File: src/rtl/aud_dsp_feeder.sv
// aud_dsp_feeder: fetches 16-bit PCM words from an asynchronous SRAM and presents
// one sample per LRCK frame to the DAC serializer. It supports fast (skip), slow
// zero-order-hold and slow linear-interpolation playback.
`timescale 1ns/1ps
module aud_dsp_feeder #(
    parameter int DATA_W  = 16,
    parameter int ADDR_W  = 20,
    parameter int SPEED_W = 3
) (
    input  logic              i_bclk,
    input  logic              i_rst_n,
    input  logic              i_daclrck,
    input  logic              i_start,
    input  logic              i_pause,
    input  logic              i_stop,
    input  logic              i_fast,
    input  logic              i_slow_0,
    input  logic              i_slow_1,
    input  logic [SPEED_W-1:0] i_speed,
    input  logic [ADDR_W-1:0]  i_end_addr,
    input  logic [DATA_W-1:0]  i_sram_data,
    output logic [ADDR_W-1:0]  o_sram_addr,
    output logic [DATA_W-1:0]  o_dac_data,
    output logic               o_en,
    output logic               o_done,
    output logic [1:0]         o_state
);

    localparam int SW = SPEED_W + 1;          // width of speed factor S (1..2^SPEED_W)
    localparam int PW = DATA_W + SPEED_W + 1; // signed product width for interpolation

    typedef enum logic [1:0] {ST_IDLE = 2'd0, ST_PLAY = 2'd1, ST_PAUSE = 2'd2} state_t;
    typedef enum logic [1:0] {M_NORM, M_FAST, M_SLOW0, M_SLOW1} mode_t;

    state_t              state;
    mode_t               mode_r, in_mode, eff_mode;
    logic [SW-1:0]       s_r, in_s, eff_s, step;
    logic [SPEED_W-1:0]  k;
    logic [ADDR_W-1:0]   addr;
    logic [DATA_W-1:0]   prev_r, cur_r;
    logic                lrck_d, frame;
    logic                boundary, at_end;
    logic [ADDR_W:0]     addr_sum;
    logic signed [DATA_W:0] diff;
    logic signed [PW-1:0] diff_x, k_x, s_x, prod, quot;
    logic [DATA_W-1:0]   interp, sample;

    assign frame       = i_daclrck & ~lrck_d;
    assign o_sram_addr = addr;
    assign o_state     = state;

    // Mode/speed decode. The live inputs are used only at a sample boundary (k==0);
    // mid-sample the values latched at that boundary stay in force.
    always_comb begin
        if (i_fast)
            in_mode = M_FAST;
        else if (i_slow_1)
            in_mode = M_SLOW1;
        else if (i_slow_0)
            in_mode = M_SLOW0;
        else
            in_mode = M_NORM;
        in_s     = (in_mode == M_NORM) ? SW'(1) : ({1'b0, i_speed} + SW'(1));
        eff_mode = (k == '0) ? in_mode : mode_r;
        eff_s    = (k == '0) ? in_s : s_r;
        step     = (eff_mode == M_FAST) ? eff_s : SW'(1);
        boundary = (eff_mode == M_NORM) || (eff_mode == M_FAST) ||
                   ({1'b0, k} == (eff_s - SW'(1)));
        addr_sum = {1'b0, addr} + {{(ADDR_W + 1 - SW){1'b0}}, step};
        at_end   = addr_sum > {1'b0, i_end_addr};
    end

    // Linear interpolation: prev + trunc((cur - prev) * k / S). The signed division
    // truncates toward zero, and the result always lies between prev and cur.
    always_comb begin
        diff   = $signed({cur_r[DATA_W-1], cur_r}) - $signed({prev_r[DATA_W-1], prev_r});
        diff_x = {{(PW - DATA_W - 1){diff[DATA_W]}}, diff};
        k_x    = {{(PW - SPEED_W){1'b0}}, k};
        s_x    = {{(PW - SW){1'b0}}, eff_s};
        prod   = diff_x * k_x;
        quot   = prod / s_x;
        interp = prev_r + quot[DATA_W-1:0];
        sample = (eff_mode == M_SLOW1) ? interp : cur_r;
    end

    // Transport FSM plus per-frame sample/address sequencing. The outputs are registered.
    always_ff @(posedge i_bclk or negedge i_rst_n) begin
        if (!i_rst_n) begin
            state      <= ST_IDLE;
            mode_r     <= M_NORM;
            s_r        <= '0;
            k          <= '0;
            addr       <= '0;
            prev_r     <= '0;
            cur_r      <= '0;
            lrck_d     <= 1'b0;
            o_dac_data <= '0;
            o_en       <= 1'b0;
            o_done     <= 1'b0;
        end else begin
            lrck_d <= i_daclrck;
            o_done <= 1'b0;
            if (state == ST_PLAY)
                cur_r <= i_sram_data;
            if (i_stop) begin
                state      <= ST_IDLE;
                o_en       <= 1'b0;
                addr       <= '0;
                k          <= '0;
                o_dac_data <= '0;
            end else begin
                case (state)
                    ST_IDLE: begin
                        if (i_start) begin
                            state      <= ST_PLAY;
                            o_en       <= 1'b1;
                            addr       <= '0;
                            k          <= '0;
                            prev_r     <= '0;
                            o_dac_data <= '0;
                        end
                    end
                    ST_PLAY: begin
                        if (i_pause) begin
                            state <= ST_PAUSE;
                            o_en  <= 1'b0;
                        end else if (frame) begin
                            o_dac_data <= sample;
                            if (k == '0) begin
                                mode_r <= in_mode;
                                s_r    <= in_s;
                            end
                            if (boundary) begin
                                k      <= '0;
                                prev_r <= cur_r;
                                if (at_end) begin
                                    o_done <= 1'b1;
                                    state  <= ST_IDLE;
                                    o_en   <= 1'b0;
                                    addr   <= '0;
                                end else begin
                                    addr <= addr_sum[ADDR_W-1:0];
                                end
                            end else begin
                                k <= k + SPEED_W'(1);
                            end
                        end
                    end
                    ST_PAUSE: begin
                        if (i_start) begin
                            state <= ST_PLAY;
                            o_en  <= 1'b1;
                        end
                    end
                    default: begin
                        state <= ST_IDLE;
                        o_en  <= 1'b0;
                    end
                endcase
            end
        end
    end

endmodule

File: config.mk
export PLATFORM = ihp-sg13g2
export DESIGN_NAME = aud_dsp_feeder
export DESIGN_NICKNAME = d
export VERILOG_FILES = /design/src/rtl/aud_dsp_feeder.sv
export SDC_FILE = /design/constraint.sdc
export NUM_CORES = 1
export LEC_CHECK = 0
export BUFFER_PORTS_ARGS = -buffer_cell sg13g2_buf_2
export CAP_MARGIN = 20
export CORE_UTILIZATION = 65
export CTS_BUF_LIST = sg13g2_buf_16
export DETAILED_ROUTE_END_ITERATION = 8
export GPL_TIMING_DRIVEN = 0
export PLACE_DENSITY = 0.93
export SLEW_MARGIN = 30
export SYNTH_ARGS = -nofsm -noshare
export SYNTH_HDL_FRONTEND = slang
export SYNTH_SLANG_ARGS = --single-unit
File: constraint.sdc
create_clock -name i_bclk -period 22.3 [get_ports i_bclk]
set_input_delay 2.23 -clock i_bclk [delete_from_list [all_inputs] [get_ports i_bclk]]
set_output_delay 2.23 -clock i_bclk [all_outputs]
set_load 0.01 [all_outputs]
File: ihp-sg13g2_excerpts/config.mk
# Excerpt of ihp-sg13g2/config.mk
# The design's config.mk overrides what is set with ?=.
export DONT_USE_CELLS += \
sg13g2_lgcp_1 \
sg13g2_sighold \
sg13g2_slgcp_1 \
sg13g2_dfrbp_2
export IO_PLACER_V ?= Metal2
export IO_PLACER_H ?= Metal3
export CORE_MARGIN ?= 17.5
export PLACE_DENSITY ?= 0.65
export MIN_ROUTING_LAYER    ?= Metal2
export MAX_ROUTING_LAYER    ?= Metal5
File: ihp-sg13g2_excerpts/tech.lef
# Excerpt of ihp-sg13g2/lef/sg13g2_tech.lef
LAYER Metal2
  TYPE ROUTING ;
  DIRECTION VERTICAL ;
  PITCH 0.48 ;
  WIDTH 0.20 ;
END Metal2
LAYER Metal3
  TYPE ROUTING ;
  DIRECTION HORIZONTAL ;
  PITCH 0.42 ;
  WIDTH 0.20 ;
END Metal3
LAYER Metal4
  TYPE ROUTING ;
  DIRECTION VERTICAL ;
  PITCH 0.48 ;
  WIDTH 0.20 ;
END Metal4
LAYER Metal5
  TYPE ROUTING ;
  DIRECTION HORIZONTAL ;
  PITCH 0.42 ;
  WIDTH 0.20 ;
END Metal5
# Excerpt of ihp-sg13g2/lef/sg13g2_stdcell.lef
SITE CoreSite
  CLASS CORE ;
  SIZE 0.48 BY 3.78 ;
END CoreSite
File: ihp-sg13g2_excerpts/setRC.tcl
# Excerpt of ihp-sg13g2/setRC.tcl
# kohm/um and pF/um, for estimates until the routed wires are extracted.
set_layer_rc -layer Metal2 -resistance 2.53519E-03 -capacitance 1.69121E-04
set_layer_rc -layer Metal3 -resistance 1.54329E-03 -capacitance 1.82832E-04
set_layer_rc -layer Metal4 -resistance 6.31424E-04 -capacitance 1.66454E-04
set_layer_rc -layer Metal5 -resistance 6.84051E-04 -capacitance 8.57431E-05
set_wire_rc -signal -resistance 2.07259E-03 -capacitance 1.73072E-04
set_wire_rc -clock -resistance 2.48603E-03 -capacitance 1.44812E-04
File: ihp-sg13g2_excerpts/cells.lib
/* An excerpt, not the whole library; the values are those that the flow read. Cells: for some kinds
   of gate, the type with the most total area after synthesis (run 1). Some cells of the worst setup
   path after synthesis (run 1) are included. Delay tables are given for some arcs of that path, cut
   to the rows and columns near its slews and loads. Of an arc's conditions, only those that set its
   delay on the path are kept. Further tables are examples, with their first few index points only.
   Everything else is left out. */
/* ihp-sg13g2/lib/sg13g2_stdcell_typ_1p20V_25C.lib */
library (sg13g2_stdcell_typ_1p20V_25C) {
  delay_model : table_lookup;
  capacitive_load_unit (1,pf);
  leakage_power_unit : "1pW";
  time_unit : "1ns";
  voltage_unit : "1V";
  input_threshold_pct_fall : 50;
  input_threshold_pct_rise : 50;
  nom_temperature : 25;
  nom_voltage : 1.2;
  output_threshold_pct_fall : 50;
  output_threshold_pct_rise : 50;
  slew_lower_threshold_pct_fall : 20;
  slew_lower_threshold_pct_rise : 20;
  slew_upper_threshold_pct_fall : 80;
  slew_upper_threshold_pct_rise : 80;
  operating_conditions (sg13g2_stdcell_typ_1p20V_25C) {
    process : 1;
    temperature : 25;
    voltage : 1.2;
  }
  power_lut_template (POWER_7x7ds1) {
    variable_1 : input_transition_time;
    variable_2 : total_output_net_capacitance;
  }
  lu_table_template (TIMING_DELAY_7x7ds1) {
    variable_1 : input_net_transition;
    variable_2 : total_output_net_capacitance;
  }
  power_lut_template (passive_POWER_7x1ds1) {
    variable_1 : input_transition_time;
  }
  cell (sg13g2_a21oi_1) {
    area : 9.072;
    cell_leakage_power : 114.477;
    pin (Y) {
      direction : "output";
      function : "!((A1*A2)+B1)";
      max_capacitance : 0.3;
    }
    pin (A1) {
      direction : "input";
      capacitance : 0.00301392;
    }
    pin (A2) {
      direction : "input";
      capacitance : 0.00304949;
    }
    pin (B1) {
      direction : "input";
      capacitance : 0.00287829;
    }
  }
  cell (sg13g2_a21oi_2) {
    area : 14.5152;
    pin (Y) {
      direction : "output";
      function : "!((A1*A2)+B1)";
      max_capacitance : 0.6;
      timing () {
        related_pin : "A1";
        timing_sense : negative_unate;
        timing_type : combinational;
        cell_fall (TIMING_DELAY_7x7ds1) {
          index_1 ("0.0966, 0.174");
          index_2 ("0.001, 0.0468");
          values ( \
            "0.0637239, 0.17566", \
            "0.0806653, 0.212489" \
          );
        }
      }
    }
    pin (A1) {
      direction : "input";
      capacitance : 0.00581304;
    }
    pin (A2) {
      direction : "input";
      capacitance : 0.00608028;
    }
    pin (B1) {
      direction : "input";
      capacitance : 0.00564011;
    }
  }
  cell (sg13g2_and2_1) {
    area : 9.072;
    pin (X) {
      direction : "output";
      function : "(A*B)";
      max_capacitance : 0.3;
      timing () {
        related_pin : "B";
        timing_sense : positive_unate;
        timing_type : combinational;
        cell_rise (TIMING_DELAY_7x7ds1) {
          index_1 ("0.0186, 0.0966");
          index_2 ("0.001, 0.0234");
          values ( \
            "0.0708644, 0.139707", \
            "0.101782, 0.171414" \
          );
        }
      }
    }
    pin (A) {
      direction : "input";
      capacitance : 0.00254256;
    }
    pin (B) {
      direction : "input";
      capacitance : 0.00253612;
    }
  }
  cell (sg13g2_buf_2) {
    area : 9.072;
    pin (X) {
      direction : "output";
      function : "A";
      max_capacitance : 0.6;
      timing () {
        related_pin : "A";
        timing_sense : positive_unate;
        timing_type : combinational;
        cell_rise (TIMING_DELAY_7x7ds1) {
          index_1 ("0.0186, 0.0966");
          index_2 ("0.001, 0.0468, 0.078");
          values ( \
            "0.0560683, 0.126202, 0.169967", \
            "0.0935084, 0.164723, 0.20844" \
          );
        }
      }
    }
    pin (A) {
      direction : "input";
      capacitance : 0.00261926;
    }
  }
  cell (sg13g2_dfrbpq_1) {
    area : 48.9888;
    cell_leakage_power : 510.516;
    pin (Q) {
      direction : "output";
      function : "IQ";
      max_capacitance : 0.3;
    }
    pin (CLK) {
      direction : "input";
      capacitance : 0.00276968;
      internal_power () {
        rise_power (passive_POWER_7x1ds1) {
          index_1 ("0.0186, 0.0966");
          values ( \
            "0.0110468, 0.0106605" \
          );
        }
      }
    }
    pin (D) {
      direction : "input";
      capacitance : 0.00141962;
    }
    pin (RESET_B) {
      direction : "input";
      capacitance : 0.00508666;
    }
    ff (IQ,IQN) {
      clear : "RESET_B'";
      clocked_on : "CLK";
      next_state : "D";
    }
  }
  cell (sg13g2_nand2_1) {
    area : 7.2576;
    cell_leakage_power : 81.2456;
    pin (Y) {
      direction : "output";
      function : "!(A*B)";
      max_capacitance : 0.3;
      timing () {
        related_pin : "A";
        timing_sense : negative_unate;
        timing_type : combinational;
        cell_fall (TIMING_DELAY_7x7ds1) {
          index_1 ("0.0186, 0.0966");
          index_2 ("0.001, 0.0234");
          values ( \
            "0.0301493, 0.124142", \
            "0.0529312, 0.165599" \
          );
        }
      }
    }
    pin (A) {
      direction : "input";
      capacitance : 0.00288593;
    }
    pin (B) {
      direction : "input";
      capacitance : 0.00297812;
    }
  }
  cell (sg13g2_nor3_1) {
    area : 9.072;
    pin (Y) {
      direction : "output";
      function : "!(A+B+C)";
      max_capacitance : 0.3;
      timing () {
        related_pin : "A";
        timing_sense : negative_unate;
        timing_type : combinational;
        cell_fall (TIMING_DELAY_7x7ds1) {
          index_1 ("0.0966, 0.174");
          index_2 ("0.001, 0.0234");
          values ( \
            "0.0590057, 0.125673", \
            "0.0774816, 0.161785" \
          );
        }
      }
    }
    pin (A) {
      direction : "input";
      capacitance : 0.00301098;
    }
    pin (B) {
      direction : "input";
      capacitance : 0.00302226;
    }
    pin (C) {
      direction : "input";
      capacitance : 0.00289876;
    }
  }
  cell (sg13g2_o21ai_1) {
    area : 9.072;
    cell_leakage_power : 126.64;
    pin (Y) {
      direction : "output";
      function : "!((A1+A2)*B1)";
      max_capacitance : 0.3;
      timing () {
        related_pin : "A2";
        timing_sense : negative_unate;
        timing_type : combinational;
        cell_rise (TIMING_DELAY_7x7ds1) {
          index_1 ("0.0186, 0.0966");
          index_2 ("0.001, 0.0234");
          values ( \
            "0.0584838, 0.216364", \
            "0.0878974, 0.251992" \
          );
        }
      }
      internal_power () {
        related_pin : "B1";
        rise_power (POWER_7x7ds1) {
          index_1 ("0.0186, 0.0966");
          index_2 ("0.001, 0.0234");
          values ( \
            "0.00172614, 0.00224959", \
            "0.00156982, 0.00200902" \
          );
        }
      }
    }
    pin (A1) {
      direction : "input";
      capacitance : 0.00337155;
    }
    pin (A2) {
      direction : "input";
      capacitance : 0.0033406;
    }
    pin (B1) {
      direction : "input";
      capacitance : 0.00320963;
    }
  }
  cell (sg13g2_xnor2_1) {
    area : 14.5152;
    cell_leakage_power : 194.767;
    pin (Y) {
      direction : "output";
      function : "!(A^B)";
      max_capacitance : 0.3;
      timing () {
        related_pin : "B";
        timing_sense : positive_unate;
        timing_type : combinational;
        when : "A";
        cell_fall (TIMING_DELAY_7x7ds1) {
          index_1 ("0.0186, 0.0966, 0.174");
          index_2 ("0.001, 0.0234");
          values ( \
            "0.0719399, 0.16319", \
            "0.103958, 0.197621", \
            "0.124748, 0.219568" \
          );
        }
      }
    }
    pin (A) {
      direction : "input";
      capacitance : 0.00562179;
    }
    pin (B) {
      direction : "input";
      capacitance : 0.00508831;
    }
  }
}
======== After elaboration in Yosys (flattened, before gate mapping) ========
Index checks and enable logic that the tools add are counted.
word-level totals
  word-level logic and storage cells ...... 105
  bits of input ports ..................... 48
  bits in registers ....................... 82
  output and inout bits ................... 40
operators by class
  div/mod/pow operators ................... 1
  multiplexer cells ....................... 50
  eq/ne operators ......................... 17
  bitwise gates (word level) .............. 4
  $mul .................................... 1
  reduce and logical (&&, ||, !) cells .... 14
  $add $sub $neg .......................... 6
  order comparisons ....................... 1
operator list
  kind                                                              count
  16-bit 2-to-1 mux                                                 8
  20-bit 2-to-1 mux                                                 6
  16-bit one-hot mux with 2 select lines                            2
  20-bit one-hot mux with 2 select lines                            1
  20-bit by 4-bit adder with 21-bit output                          1
  21-bit by 20-bit greater-than comparator with 1-bit output        1
  20-bit by 5-bit divider with 20-bit output                        1
  17-bit by 4-bit multiplier with 20-bit output                     1
  2-bit 2-to-1 mux                                                  10
  16-bit by 16-bit subtractor with 17-bit output                    1
  16-bit adder                                                      1
  3-bit 2-to-1 mux                                                  5
  1-bit 2-to-1 mux                                                  12
  4-bit 2-to-1 mux                                                  3
  3-bit != test (second input constant)                             4
  4-bit != test (second input constant)                             3
  4-bit AND reduction                                               3
  2-bit != test (second input constant)                             4
  2-bit logical NOT                                                 3
  3-bit one-hot mux with 2 select lines                             1
  6-bit AND reduction                                               1
  5-bit AND reduction                                               1
  3-bit by 1-bit adder with 4-bit output (second input constant)    1
  2-bit by 1-bit == test with 1-bit output (second input constant)  2
  14 further kinds                                                  18

======== Depth between registers and ports, before layout ========
Gate-level depths: netlist (run 1).
  depth in word-level cells ............... 15
  gate-level depth with buffers ........... 158
  gate-level depth less buffers ........... 105

======== Least setup slack after synthesis (run 1) ========
OpenSTA, ideal clock, no wires.
  path type ............................... input to register
  start ................................... input port i_speed[0]
  end ..................................... register o_dac_data[15]
  setup time .............................. 122 ps
  setup slack ............................. 5759 ps
  buffers on the path ..................... 36
  required time ........................... 22178 ps
  stages on the path ...................... 133
  data arrival time ....................... 16419 ps
  cells stage by stage .................... buf_1 > nand2_1 > xnor2_1 > nand2_1 > and2_1 > buf_1 > nor3_1 > nor3_1 > and3_1 > buf_1 > and4_1 > buf_1 > nand2_2 > nand3_1 > nand4_1 > buf_2 > a21o_2 > a221oi_1 > (+97 left out) > a22oi_1 > nand2b_2 > a22oi_1 > o21ai_1 > buf_2 > a22oi_1 > o21ai_1 > buf_2 > a21oi_1 > o21ai_1 > a21oi_2 > o21ai_1 > o21ai_1 > a221oi_1 > nand2_1 > a21o_1 > a21oi_2 > o21ai_1
between the ends
  word-level cells in the longest chain between the ends .. 10
RTL lines
  item                                        line  source
  start: declaration                          19    input logic [SPEED_W-1:0] i_speed,
  3-bit by 1-bit adder with 4-bit output      63    in_s = (in_mode == M_NORM) ? SW'(1) : ({1'b0, i_speed} + SW'(1));
  4-bit 2-to-1 mux                            63
  4-bit 2-to-1 mux                            --
  20-bit by 5-bit divider with 20-bit output  81    quot = prod / s_x;
  16-bit adder                                82    interp = prev_r + quot[DATA_W-1:0];
  16-bit 2-to-1 mux                           83    sample = (eff_mode == M_SLOW1) ? interp : cur_r;
  16-bit 2-to-1 mux                           127   end else if (frame) begin
  16-bit 2-to-1 mux                           124   if (i_pause) begin
  16-bit one-hot mux with 2 select lines      112   case (state)
  16-bit 2-to-1 mux                           105   if (i_stop) begin
  end signal: assignment                      128   o_dac_data <= sample;
  end: declaration                            23    output logic [DATA_W-1:0] o_dac_data,
Every way passes these cells. The select of a mux whose other input is x is not followed.
A chain may end at the register's enable or synchronous reset.

======== Worst setup path in the final report (run 1) ========
  start ................................... register prev_r[4]
  end ..................................... register o_dac_data[15]
between the ends
  word-level cells in the longest chain between the ends .. 9
RTL lines
  item                                            line  source
  start: declaration                              40    logic [DATA_W-1:0] prev_r, cur_r;
  start signal: assignment                        135   prev_r <= cur_r;
  16-bit by 16-bit subtractor with 17-bit output  76    diff = $signed({cur_r[DATA_W-1], cur_r}) - $signed({prev_r[DATA_W-1], prev_r});
  17-bit by 4-bit multiplier with 20-bit output   80    prod = diff_x * k_x;
  20-bit by 5-bit divider with 20-bit output      81
  16-bit adder *                                  82
  16-bit 2-to-1 mux *                             83
  16-bit 2-to-1 mux *                             127
  16-bit 2-to-1 mux *                             124
  16-bit one-hot mux with 2 select lines *        112
  16-bit 2-to-1 mux *                             105
Every way passes the cells marked *; elsewhere a longest branch is shown, timed or not. The select of a mux whose other input is x is not followed.

======== Cells and area after synthesis (run 1), for the excerpt's cell types ========
cells by type
  cell              count  total area (µm²)
  dfrbpq_1          81     3968.1
  o21ai_1           240    2177.3
  xnor2_1           147    2133.7
  nand2_1           284    2061.2
  a21oi_1           192    1741.8
  nor3_1            92     834.6
  buf_2             88     798.3
  and2_1            76     689.5
  a21oi_2           16     232.2
  other types (34)  1575   17154.0
  total             2791   31790.8

======== Slew, load and delay along the worst setup path after synthesis (run 1) ========
OpenSTA, ideal clock, no wires.
launch
  path type ............................... input to register
  arrival at the input port ............... 2.2300 ns
arcs
  cell             arc      transitions   input slew (ns)  fanout  load capacitance (pF)  cell delay (ns)
  buf_1            A to X   rise to rise  0.0000           5       0.0176                 0.0904
  nand2_1          A to Y   rise to fall  0.0806           1       0.0051                 0.0680
  xnor2_1          B to Y   fall to fall  0.0519           1       0.0029                 0.0933
  nand2_1          B to Y   fall to rise  0.0394           2       0.0057                 0.0477
  and2_1           B to X   rise to rise  0.0521           1       0.0023                 0.0882
  buf_1            A to X   rise to rise  0.0247           10      0.0297                 0.1356
  nor3_1           A to Y   rise to fall  0.1291           1       0.0030                 0.0735
  nor3_1           B to Y   fall to rise  0.0464           1       0.0025                 0.0940
  and3_1           A to X   rise to rise  0.0765           1       0.0023                 0.1179
  buf_1            A to X   rise to rise  0.0307           6       0.0183                 0.1056
  and4_1           A to X   rise to rise  0.0836           1       0.0023                 0.1436
  buf_1            A to X   rise to rise  0.0368           3       0.0116                 0.0886
  (+109 left out)  --       --            --               --      --                     --
  o21ai_1          A2 to Y  fall to rise  0.0703           1       0.0027                 0.0900
  buf_2            A to X   rise to rise  0.0706           4       0.0142                 0.1015
  a21oi_1          A1 to Y  rise to fall  0.0424           1       0.0033                 0.0584
  o21ai_1          A1 to Y  fall to rise  0.0550           2       0.0087                 0.1346
  a21oi_2          A1 to Y  rise to fall  0.1232           3       0.0108                 0.0950
  o21ai_1          A2 to Y  fall to rise  0.0673           2       0.0064                 0.1158
  o21ai_1          B1 to Y  rise to fall  0.1047           2       0.0088                 0.0930
  a221oi_1         B2 to Y  fall to rise  0.0757           2       0.0066                 0.1789
  nand2_1          B to Y   rise to fall  0.1534           2       0.0056                 0.0945
  a21o_1           A2 to X  fall to fall  0.0594           1       0.0059                 0.1310
  a21oi_2          A1 to Y  fall to rise  0.0362           1       0.0035                 0.0557
  o21ai_1          A1 to Y  rise to fall  0.0482           1       0.0014                 0.0584
at the end point
  data arrival time ....................... 16.4190 ns
  required time ........................... 22.1778 ns
  setup slack ............................. 5.7588 ns

==> results of run 1 <==
## worst register-to-register path: cells and delay by family, from the launching register on
kind	cells	stage delay, ns
compound gates	55	7.56
mux	8	1.51
xor+xnor	10	1.87
simple gates	31	3.98
flops	1	0.20
buf+inv	47	5.83
## stage by stage
stage	util, %	cell area (sq um)	cells
detailed placement	69.17	33480	3003
finish	70.93	34340	3035
floorplan	-	31790	2791
CTS	70.93	34340	3035
global route	70.93	34340	3035
global placement	67.25	32560	2875
## path summary, 6_finish.rpt
kind | from | end | cells after the start | slack [ns]
worst max register to register | prev_r[4]$_DFFE_PN0P_ | o_dac_data[15]$_DFFE_PN0P_ | 151 | 1.31
worst min-delay path | s_r[2]$_DFFE_PN0P_ | s_r[2]$_DFFE_PN0P_ | 2 | 0.32
worst min register to register | s_r[2]$_DFFE_PN0P_ | s_r[2]$_DFFE_PN0P_ | 2 | 0.32
max in group asynchronous | i_rst_n | prev_r[10]$_DFFE_PN0P_ | 6 | 18.72
min in group asynchronous | i_rst_n | s_r[3]$_DFFE_PN0P_ | 2 | 2.43
worst max-delay path | prev_r[4]$_DFFE_PN0P_ | o_dac_data[15]$_DFFE_PN0P_ | 151 | 1.31
## flip-flops by register name, indices dropped and copies added (netlist names)
signal / count
prev_r: 16
o_state: 1
cur_r: 16
o_sram_addr: 20
s_r: 4
o_dac_data: 16
mode_r: 2
lrck_d: 1
o_done: 1
k: 3
o_en: 1
## synth_stat cells, types with 2 or more instances
cell type and n:
nor4_2 7, nor3_1 92, and3_1 35, buf_16 2
or4_1 11, nand4_1 57, nand2_1 284, or3_1 32
nand2b_1 68, a21o_1 81, nor2_2 6, xor2_1 33
inv_1 111, buf_2 88, and4_1 18, a21oi_2 16
nand3b_1 19, a22oi_1 78, buf_1 164, and3_2 8
buf_8 39, dfrbpq_1 81, nor2b_2 4, and2_1 76
mux2_1 72, xnor2_1 147, a21o_2 6, nand2b_2 7
nand3_1 116, o21ai_1 240, inv_2 8, a221oi_1 101
nor2_1 236, mux2_2 3, nand2_2 8, a21oi_1 192
buf_4 99, nor2b_1 45, nor4_1 40, or2_1 45
nor3_2 14
## area by class of cell
| cell class | count | area share [%] |
|---|---|---|
| inverter | 119 | 1.929 |
| multi-input combinational | 2198 | 66.15 |
| sequential | 81 | 11.56 |
| clock buffer | 17 | 2.246 |
| timing repair buffer | 212 | 4.925 |
| buffer | 393 | 12.96 |
| clock inverter | 15 | 0.2378 |
## cell families after synthesis
family                 count (synthesis)  synth area share (%)
AO/OA/AOI/OAI                        714                 23.84
multiplexers                          75                 4.298
flip-flops                            81                 12.48
AND/OR/NAND/NOR                     1229                 35.08
XOR/XNOR                             180                 8.219
buffers and inverters                512                 16.08
## routing by layer
metal / vias up / track usage, % / part of all wire, %
Metal5: - / 0.2489 / 0.93
Metal4: 71 / 2.580 / 14
Metal3: 1835 / 23.49 / 40
Metal2: 9964 / 41.70 / 45
Metal1: 10140 / - / -
## power groups by stage
stage	clock network [mW]	registers [mW]	logic, mW
4_1_cts	0.168	0.217	1.97
2_1_floorplan	0	0.218	1.59
5_1_grt	0.173	0.218	2.17
3_5_place_dp	0	0.219	1.95
6_report	0.169	0.218	2.03
3_3_place_gp	0	0.218	1.84
==> out/qor.csv, run 1 <==
stage,metric,value,unit
run_status,outcome,"finished, violations left",
run_status,violated checks,max-fanout violations,
cts,CTS buffer count,17,
global_route,number of global-route vias before repair,19860,
setup_path,"CP delay by family, top",compound AO/OA/AOI/OAI gates,
floorplanning,die area,65620,sq um
yosys,warnings from Yosys,1,
floorplanning,n_taps,0,
power_and_ir_drop,combinational share of power,84.0,%
detailed_routing,Routed WL per cell,27.77,um
cts,total clock sinks,81,
setup_path,WP data arrival,21.09,ns
detailed_routing,routed wl Metal3,33.98,mm
sta,final worst path period share,94.12,%
cts,TritonCTS clock tree,built,
setup_path,worst-path fanout max,8,
sta,Setup Viol. Count Final,0,
sta,Setup TNS,0,ns
floorplanning,core region area,48410,sq um
cts,H-tree levels,4,
place,post-place setup slack,2.083,ns
detailed_routing,via density per instance,7.253,
power_and_ir_drop,Design Power,2.420,mW
setup_path,Buf/Inv on CP,47,
setup_path,critical path's largest stage delay,0.29,ns
floorplanning,# rows,58,
power_and_ir_drop,Power Dens Cells,70.48,nW/um^2
power_and_ir_drop,Sw Pwr,1.185,mW
place,PortBufs,84,
cts,post-CTS sizing,0,
setup_path,cell mode on critical path,o21ai_1,
setup_path,crit end category,flip-flop,
cts,latest clock arrival within the worst-skew pair,0.22,ns
yosys,syn_area_per_cell,11.39,sq um
global_route,global route overflow,0,
cells_and_area,Layout Nets,3070,
cells_and_area,diodes inserted,0,
yosys,top-area cell type share of the netlist area,12.48,%
yosys,prevailing post-synth register cell,dfrbpq_1,
floorplanning,Die Y,256.2,um
yosys,post-synthesis cell type count,43,
sta,Clock Skews,0.008831,ns
global_route,initial antenna violation count,0,
yosys,post-synthesis cell type with the largest combined area,dfrbpq_1,
power_and_ir_drop,Pleak,1124,nW
sta,Slew HR,80.43,%
setup_path,"Req. time, crit path",22.40,ns
sta,Final Hold Fails,0,
global_route,GRT Total Usage,16.48,%
cts,post-CTS setup buffers,0,
power_and_ir_drop,Sequential Power Share,9.0,%
detailed_routing,WL Metal2,37.69,mm
place,global placer's final weighted congestion,0.5571,
detailed_routing,initial drt markers,2358,
power_and_ir_drop,Cell Int Power,1.234,mW
cells_and_area,share of cells above drive strength 1,13.74,%
cells_and_area,Layout area overhead,8.001,%
yosys,sequential share of the synthesized area,12.48,%
sta,Final WS setup,1.311,ns
sta,worst-margin pin slew,0.4908,ns
power_and_ir_drop,clock share of power,7.0,%
floorplanning,Die Wd,256.2,um
cts,Clock Tree Buf Depth,2,
sta,RSZ-0062 raised after global routing,false,
detailed_routing,residual DRC count,0,
cells_and_area,"commonest non-fill, non-tap cell in the layout",buf_1,
cts,CTS Hold Bufs,0,
yosys,Yosys reg bits,81,
detailed_routing,Post-DRT Antenna Nets,0,
global_route,pin count of the biggest net entering global routing,17,
sta,Max Fclk,47.64,MHz
run,max-cap viol count,0,
cts,CTS root buf,buf_16,
yosys,"Net Count, Synth",2839,
detailed_routing,TritonRoute pass-1 iters,5,
cts,clk slew on worst S/H paths,0.03,ns
cells_and_area,FF/Latch Area,3968,sq um
power_and_ir_drop,IR Drop Worst-Case VDD,0.003318,V
cells_and_area,most frequent cells in the layout,"buf_1 (292), nand2_1 (284), o21ai_1 (240)",
worst_hold_path,hold crit path type,reg -> reg,
yosys,dominant cells by area after synthesis,"dfrbpq_1 (12%), o21ai_1 (6.8%), xnor2_1 (6.7%)",
power_and_ir_drop,Net Sw Frac,48.95,%
detailed_routing,DR vias,22010,
cells_and_area,Layout fillers,2319,
sta,min Tclk post-route,20.99,ns
cells_and_area,area of the multi-input gates,22710,sq um
sta,Pins Over Slew Limit,0,
setup_path,startpoint types,flip-flop,
floorplanning,Top Ports,88,
floorplanning,Initial Util,65.68,%
setup_path,Worst path slowest cell,nor4_2,
place,Final HPWL DP,67.81,mm
sta,max-fanout violation count,1,
setup_path,CP Class,reg -> reg,
yosys,Mapped Area,31790,sq um
sta,Fin Hold WS,0.3176,ns
detailed_routing,WL final,84.29,mm
detailed_routing,Metal4 routed WL,11.85,mm
yosys,Post-Synthesis Cells,2791,
global_route,first-pass GRT wire length,130.7,mm
No activity file was read; power rests on OpenSTA's default activity.
==> run 2: changes to the inputs <==
==> constraint.sdc (replaced) <==
create_clock -name i_bclk -period 20.8 [get_ports i_bclk]
set_input_delay 2.08 -clock i_bclk [delete_from_list [all_inputs] [get_ports i_bclk]]
set_output_delay 2.08 -clock i_bclk [all_outputs]
set_load 0.01 [all_outputs]
==> out/qor.csv, run 2 (synthesis gave the netlist of run 1 again) <==
stage,metric,value,unit
global_route,first-pass GRT wire length,130.7,mm
setup_path,CP Class,reg -> reg,
setup_path,"Req. time, crit path",20.90,ns
cts,total clock sinks,81,
floorplanning,Initial Util,65.68,%
global_route,GRT Total Usage,16.48,%
setup_path,Buf/Inv on CP,57,
floorplanning,Die Wd,256.2,um
worst_hold_path,Hold Startpoint,s_r[2]$_DFFE_PN0P_,
sta,Max Fclk,50.18,MHz
power_and_ir_drop,IR Drop Worst-Case VDD,0.003658,V
sta,min Tclk post-route,19.93,ns
power_and_ir_drop,Power Dens Cells,76.54,nW/um^2
cts,H-tree levels,4,
run_status,violated checks,max-fanout violations,
sta,Slew HR,81.19,%
cells_and_area,Finished Layout Cells,3100,
cells_and_area,"commonest non-fill, non-tap cell in the layout",buf_1,
sta,Final Hold Fails,0,
sta,Pins Over Slew Limit,0,
detailed_routing,DR vias,22400,
floorplanning,Top Ports,88,
detailed_routing,TritonRoute pass-1 iters,5,
power_and_ir_drop,Pleak,1098,nW
floorplanning,# rows,58,
cts,CTS Hold Bufs,0,
cts,clk slew on worst S/H paths,0.03,ns
cts,CTS buffer count,17,
sta,Setup TNS,0,ns
cts,Clock Tree Buf Depth,2,
floorplanning,Die Y,256.2,um
sta,Final WS setup,0.8714,ns
setup_path,worst setup path start,cur_r[4]$_DFFE_PN0P_,
sta,Clock Skews,0.004722,ns
setup_path,critical path's largest stage delay,0.26,ns
detailed_routing,Post-DRT Antenna Nets,0,
setup_path,startpoint types,flip-flop,
place,Final HPWL DP,67.81,mm
place,Post-DP Area,33480,sq um
cts,TritonCTS clock tree,built,
place,PortBufs,84,
setup_path,"CP delay by family, top",compound AO/OA/AOI/OAI gates,
setup_path,Worst path slowest cell,a221oi_1,
cells_and_area,Layout Nets,3135,
cells_and_area,design area,34910,sq um
sta,final worst path period share,95.81,%
detailed_routing,residual DRC count,0,
place,post-place setup slack,0.5831,ns
sta,Setup Viol. Count Final,0,
cells_and_area,share of cells above drive strength 1,14.48,%
floorplanning,n_taps,0,
place,global placer's final weighted congestion,0.5571,
run_status,outcome,"finished, violations left",
global_route,initial antenna violation count,0,
sta,Fin Hold WS,0.3195,ns
setup_path,crit end category,flip-flop,
detailed_routing,WL final,85.68,mm
cells_and_area,diodes inserted,0,
power_and_ir_drop,Design Power,2.672,mW
global_route,global route overflow,0,
setup_path,worst-path fanout max,8,
global_route,pin count of the biggest net entering global routing,17,
worst_hold_path,hold crit path type,reg -> reg,
setup_path,WP data arrival,20.03,ns
cells_and_area,Layout area overhead,9.799,%
cts,latest clock arrival within the worst-skew pair,0.22,ns
sta,worst-margin pin slew,0.4717,ns
sta,max-fanout violation count,1,
cells_and_area,Largest register FFs,20,
run,max-cap viol count,0,
place,placed cells,3003,
setup_path,reg2reg start,cur_r[4]$_DFFE_PN0P_,
floorplanning,core region area,48410,sq um
detailed_routing,Routed WL per cell,27.64,um
cells_and_area,fin util,72.11,%
detailed_routing,via density per instance,7.227,
cts,CTS root buf,buf_16,
cells_and_area,most frequent cells in the layout,"buf_1 (333), nand2_1 (284), o21ai_1 (240)",
detailed_routing,initial drt markers,2444,
floorplanning,die area,65620,sq um
global_route,number of global-route vias before repair,19860,
setup_path,cell mode on critical path,buf_2,
==> run 2: path summary, 6_finish.rpt <==
path,endpoint,slack (ns),cells past startpoint
setup reg to reg,o_dac_data[14]$_DFFE_PN0P_,0.87,161
hold / removal,s_r[2]$_DFFE_PN0P_,0.32,2
setup / recovery,o_dac_data[14]$_DFFE_PN0P_,0.87,161
min in group asynchronous,s_r[2]$_DFFE_PN0P_,2.27,2
max in group asynchronous,cur_r[0]$_DFFE_PN0P_,17.36,6
hold reg to reg,s_r[2]$_DFFE_PN0P_,0.32,2
==> run 2: final cells by class <==
type / instances / area, sq um
timing repair buffer: 278 / 2223
clock buffer: 17 / 771.1
sequential: 81 / 3968
fill: 2273 / 13500
multi-input combinational: 2198 / 22760
inverter: 119 / 662.3
clock inverter: 15 / 81.65
buffer: 392 / 4445
==> run 2: power breakdown <==
part	total (mW)	switching, mW	internal, mW
Clock	0.181	0.0603	0.120
Sequential	0.233	0.00487	0.228
Combinational	2.26	1.23	1.02
Total	2.67	1.30	1.37
==> run 2: per-layer routing <==
metal   GRT usage, %  vias to the layer above  wire length (um)
Metal1             -                    10270                 -
Metal2         41.70                    10140             37720
Metal3         23.49                     1942             34370
Metal4         2.580                       61             13040
Metal5        0.2489                        -               549
==> run 2: worst min-delay path, stage by stage (launching register included) <==
cell      delay (ns)
dfrbpq_1        0.18
nor2_1          0.07
a21oi_1         0.04
==> run 2: what timing repair did <==
| action | CTS | global route |
|---|---|---|
| gates resized for setup | 0 | 26 |
| endpoints found under the hold margin | 0 | 0 |
| endpoints found under the setup margin | 0 | 11 |
| setup buffers | 0 | 66 |
==> run 3: changes to the inputs <==
--- a/config.mk
+++ b/config.mk
@@ -11,7 +11,7 @@
 export CTS_BUF_LIST = sg13g2_buf_16
 export DETAILED_ROUTE_END_ITERATION = 8
 export GPL_TIMING_DRIVEN = 0
-export PLACE_DENSITY = 0.93
+export PLACE_DENSITY_LB_ADDON = 0.05
 export SLEW_MARGIN = 30
 export SYNTH_ARGS = -nofsm -noshare
 export SYNTH_HDL_FRONTEND = slang
==> constraint.sdc (replaced) <==
create_clock -name i_bclk -period 19.2 [get_ports i_bclk]
set_input_delay 1.92 -clock i_bclk [delete_from_list [all_inputs] [get_ports i_bclk]]
set_output_delay 1.92 -clock i_bclk [all_outputs]
set_load 0.01 [all_outputs]
==> out/qor.csv, run 3 (synthesis gave the netlist of run 1 again) <==
stage,metric,value,unit
detailed_routing,WL Metal2,40.52,mm
floorplanning,Die Y,256.2,um
global_route,global route overflow,0,
sta,Final WS setup,0.4060,ns
place,Post-DP Area,33480,sq um
cells_and_area,Layout fillers,2439,
setup_path,CP Class,reg -> reg,
setup_path,WP data arrival,18.88,ns
cts,Clock Tree Buf Depth,2,
detailed_routing,residual DRC count,0,
setup_path,reg2reg end,o_dac_data[15]$_DFFE_PN0P_,
sta,Max Fclk,53.21,MHz
sta,worst-margin pin slew,0.6130,ns
setup_path,worst setup path start,prev_r[3]$_DFFE_PN0P_,
floorplanning,n_taps,0,
cells_and_area,FF/Latch Area,3972,sq um
cells_and_area,design area,36570,sq um
detailed_routing,Metal4 routed WL,11.62,mm
setup_path,"Req. time, crit path",19.29,ns
cts,latest clock arrival within the worst-skew pair,0.22,ns
global_route,initial antenna violation count,0,
cells_and_area,Largest register FFs,20,
detailed_routing,via density per instance,6.971,
sta,min Tclk post-route,18.79,ns
floorplanning,# rows,58,
detailed_routing,initial drt markers,2241,
floorplanning,Die Wd,256.2,um
cts,H-tree levels,4,
place,PortBufs,84,
detailed_routing,WL final,87.22,mm
run,max-cap viol count,0,
setup_path,crit end category,flip-flop,
setup_path,cell mode on critical path,o21ai_1,
detailed_routing,TritonRoute pass-1 iters,5,
sta,RSZ-0062 raised after global routing,true,
sta,Final Hold Fails,0,
sta,max-fanout violation count,1,
cts,total clock sinks,81,
place,global placer's final weighted congestion,0.5734,
sta,final worst path period share,97.89,%
setup_path,startpoint types,flip-flop,
cts,clk slew on worst S/H paths,0.03,ns
setup_path,reg2reg setup slack,0.41,ns
cells_and_area,Layout area overhead,15.03,%
sta,Setup Viol. Count Final,0,
floorplanning,Top Ports,88,
cells_and_area,"commonest non-fill, non-tap cell in the layout",buf_1,
setup_path,Worst path slowest cell,a221oi_1,
global_route,GRT Total Usage,16.26,%
detailed_routing,routed wl Metal3,34.77,mm
power_and_ir_drop,Pleak,970.4,nW
power_and_ir_drop,Power Dens Cells,86.20,nW/um^2
sta,Clock Skews,0.01227,ns
cells_and_area,diodes inserted,0,
setup_path,critical path's largest stage delay,0.23,ns
global_route,first-pass GRT wire length,129.4,mm
power_and_ir_drop,IR Drop Worst-Case VDD,0.003774,V
setup_path,reg2reg start,prev_r[3]$_DFFE_PN0P_,
run_status,outcome,"finished, violations left",
worst_hold_path,hold crit path type,reg -> reg,
cells_and_area,share of cells above drive strength 1,15.61,%
cts,TritonCTS clock tree,built,
sta,Slew HR,75.55,%
global_route,pin count of the biggest net entering global routing,17,
floorplanning,die area,65620,sq um
cts,CTS root buf,buf_16,
cells_and_area,most frequent cells in the layout,"buf_1 (480), nand2_1 (275), o21ai_1 (240)",
sta,Pins Over Slew Limit,0,
cts,CTS buffer count,17,
detailed_routing,DR vias,22730,
global_route,number of global-route vias before repair,20020,
setup_path,crit path to,o_dac_data[15]$_DFFE_PN0P_,
floorplanning,Initial Util,65.68,%
setup_path,worst-path fanout max,8,
floorplanning,core region area,48410,sq um
run_status,violated checks,max-fanout violations,
detailed_routing,Post-DRT Antenna Nets,0,
cells_and_area,Layout Nets,3296,
cells_and_area,area of the multi-input gates,22990,sq um
place,Final HPWL DP,67.45,mm
place,post-place setup slack,-1.039,ns
setup_path,worst reg-to-reg path cell count,152,
detailed_routing,Routed WL per cell,26.75,um
-- run 3: area by class of cell --
class | count | share of cell area [%]
multi-input combinational | 2198 | 62.86
buffer | 372 | 11.56
sequential | 81 | 10.86
timing repair buffer | 459 | 10.56
clock buffer | 17 | 2.109
inverter | 119 | 1.816
clock inverter | 15 | 0.2233
-- run 3: report_power, final --
group / switching (mW) / internal [mW]
Sequential: 0.00469 / 0.248
Combinational: 1.43 / 1.27
Clock: 0.0637 / 0.130
-- run 3: worst min path at each step --
stage                                           from                         end  cells past startpoint
after floorplan                   s_r[2]$_DFFE_PN0P_          s_r[2]$_DFFE_PN0P_                      2
after global placement    o_dac_data[15]$_DFFE_PN0P_  o_dac_data[15]$_DFFE_PN0P_                      2
after detailed placement  o_dac_data[15]$_DFFE_PN0P_  o_dac_data[15]$_DFFE_PN0P_                      2
after CTS                 o_dac_data[15]$_DFFE_PN0P_  o_dac_data[15]$_DFFE_PN0P_                      2
after global routing      o_dac_data[14]$_DFFE_PN0P_  o_dac_data[14]$_DFFE_PN0P_                      2
final                     o_dac_data[15]$_DFFE_PN0P_  o_dac_data[15]$_DFFE_PN0P_                      2
-- run 3: repair_timing --
item | CTS | global route
pin swaps | 26 | 172
endpoints found under the hold margin | 0 | 0
endpoints found under the setup margin | 9 | 14
hold buffers | 0 | 0
setup buffers | 47 | 206
resized for setup | 19 | 110
-- run 3: worst max-delay path, delay by kind of cell, from the launching register on --
family	cells	cell delay, ns
muxes	6	1.04
DFF	1	0.17
and+or+nand+nor	35	4.29
buffers and inverters	48	5.20
AOI/OAI and AO/OA	57	7.05
xor gates and xnor gates	6	0.87
-- run 3: layer usage --
metal / vias up / part of all wire (%) / track usage, %
Metal1: 10610 / - / -
Metal2: 10410 / 46 / 41.07
Metal3: 1654 / 40 / 23.71
Metal4: 63 / 13 / 2.270
Metal5: - / 0.35 / 0
-- run 3: metrics by stage --
step	utilization (%)	hold slack, ns	power, mW	TNS, ns	instances
finish	75.55	0.3056	3.153	0	3261
global route	75.55	0.3252	3.348	-3.301	3261
CTS	71.75	0.3002	2.782	0	3082
detailed placement	69.17	0.2815	2.511	-5.496	3003
global placement	67.25	0.2888	2.412	0	2875
floorplan	-	0.2815	2.103	0	2791
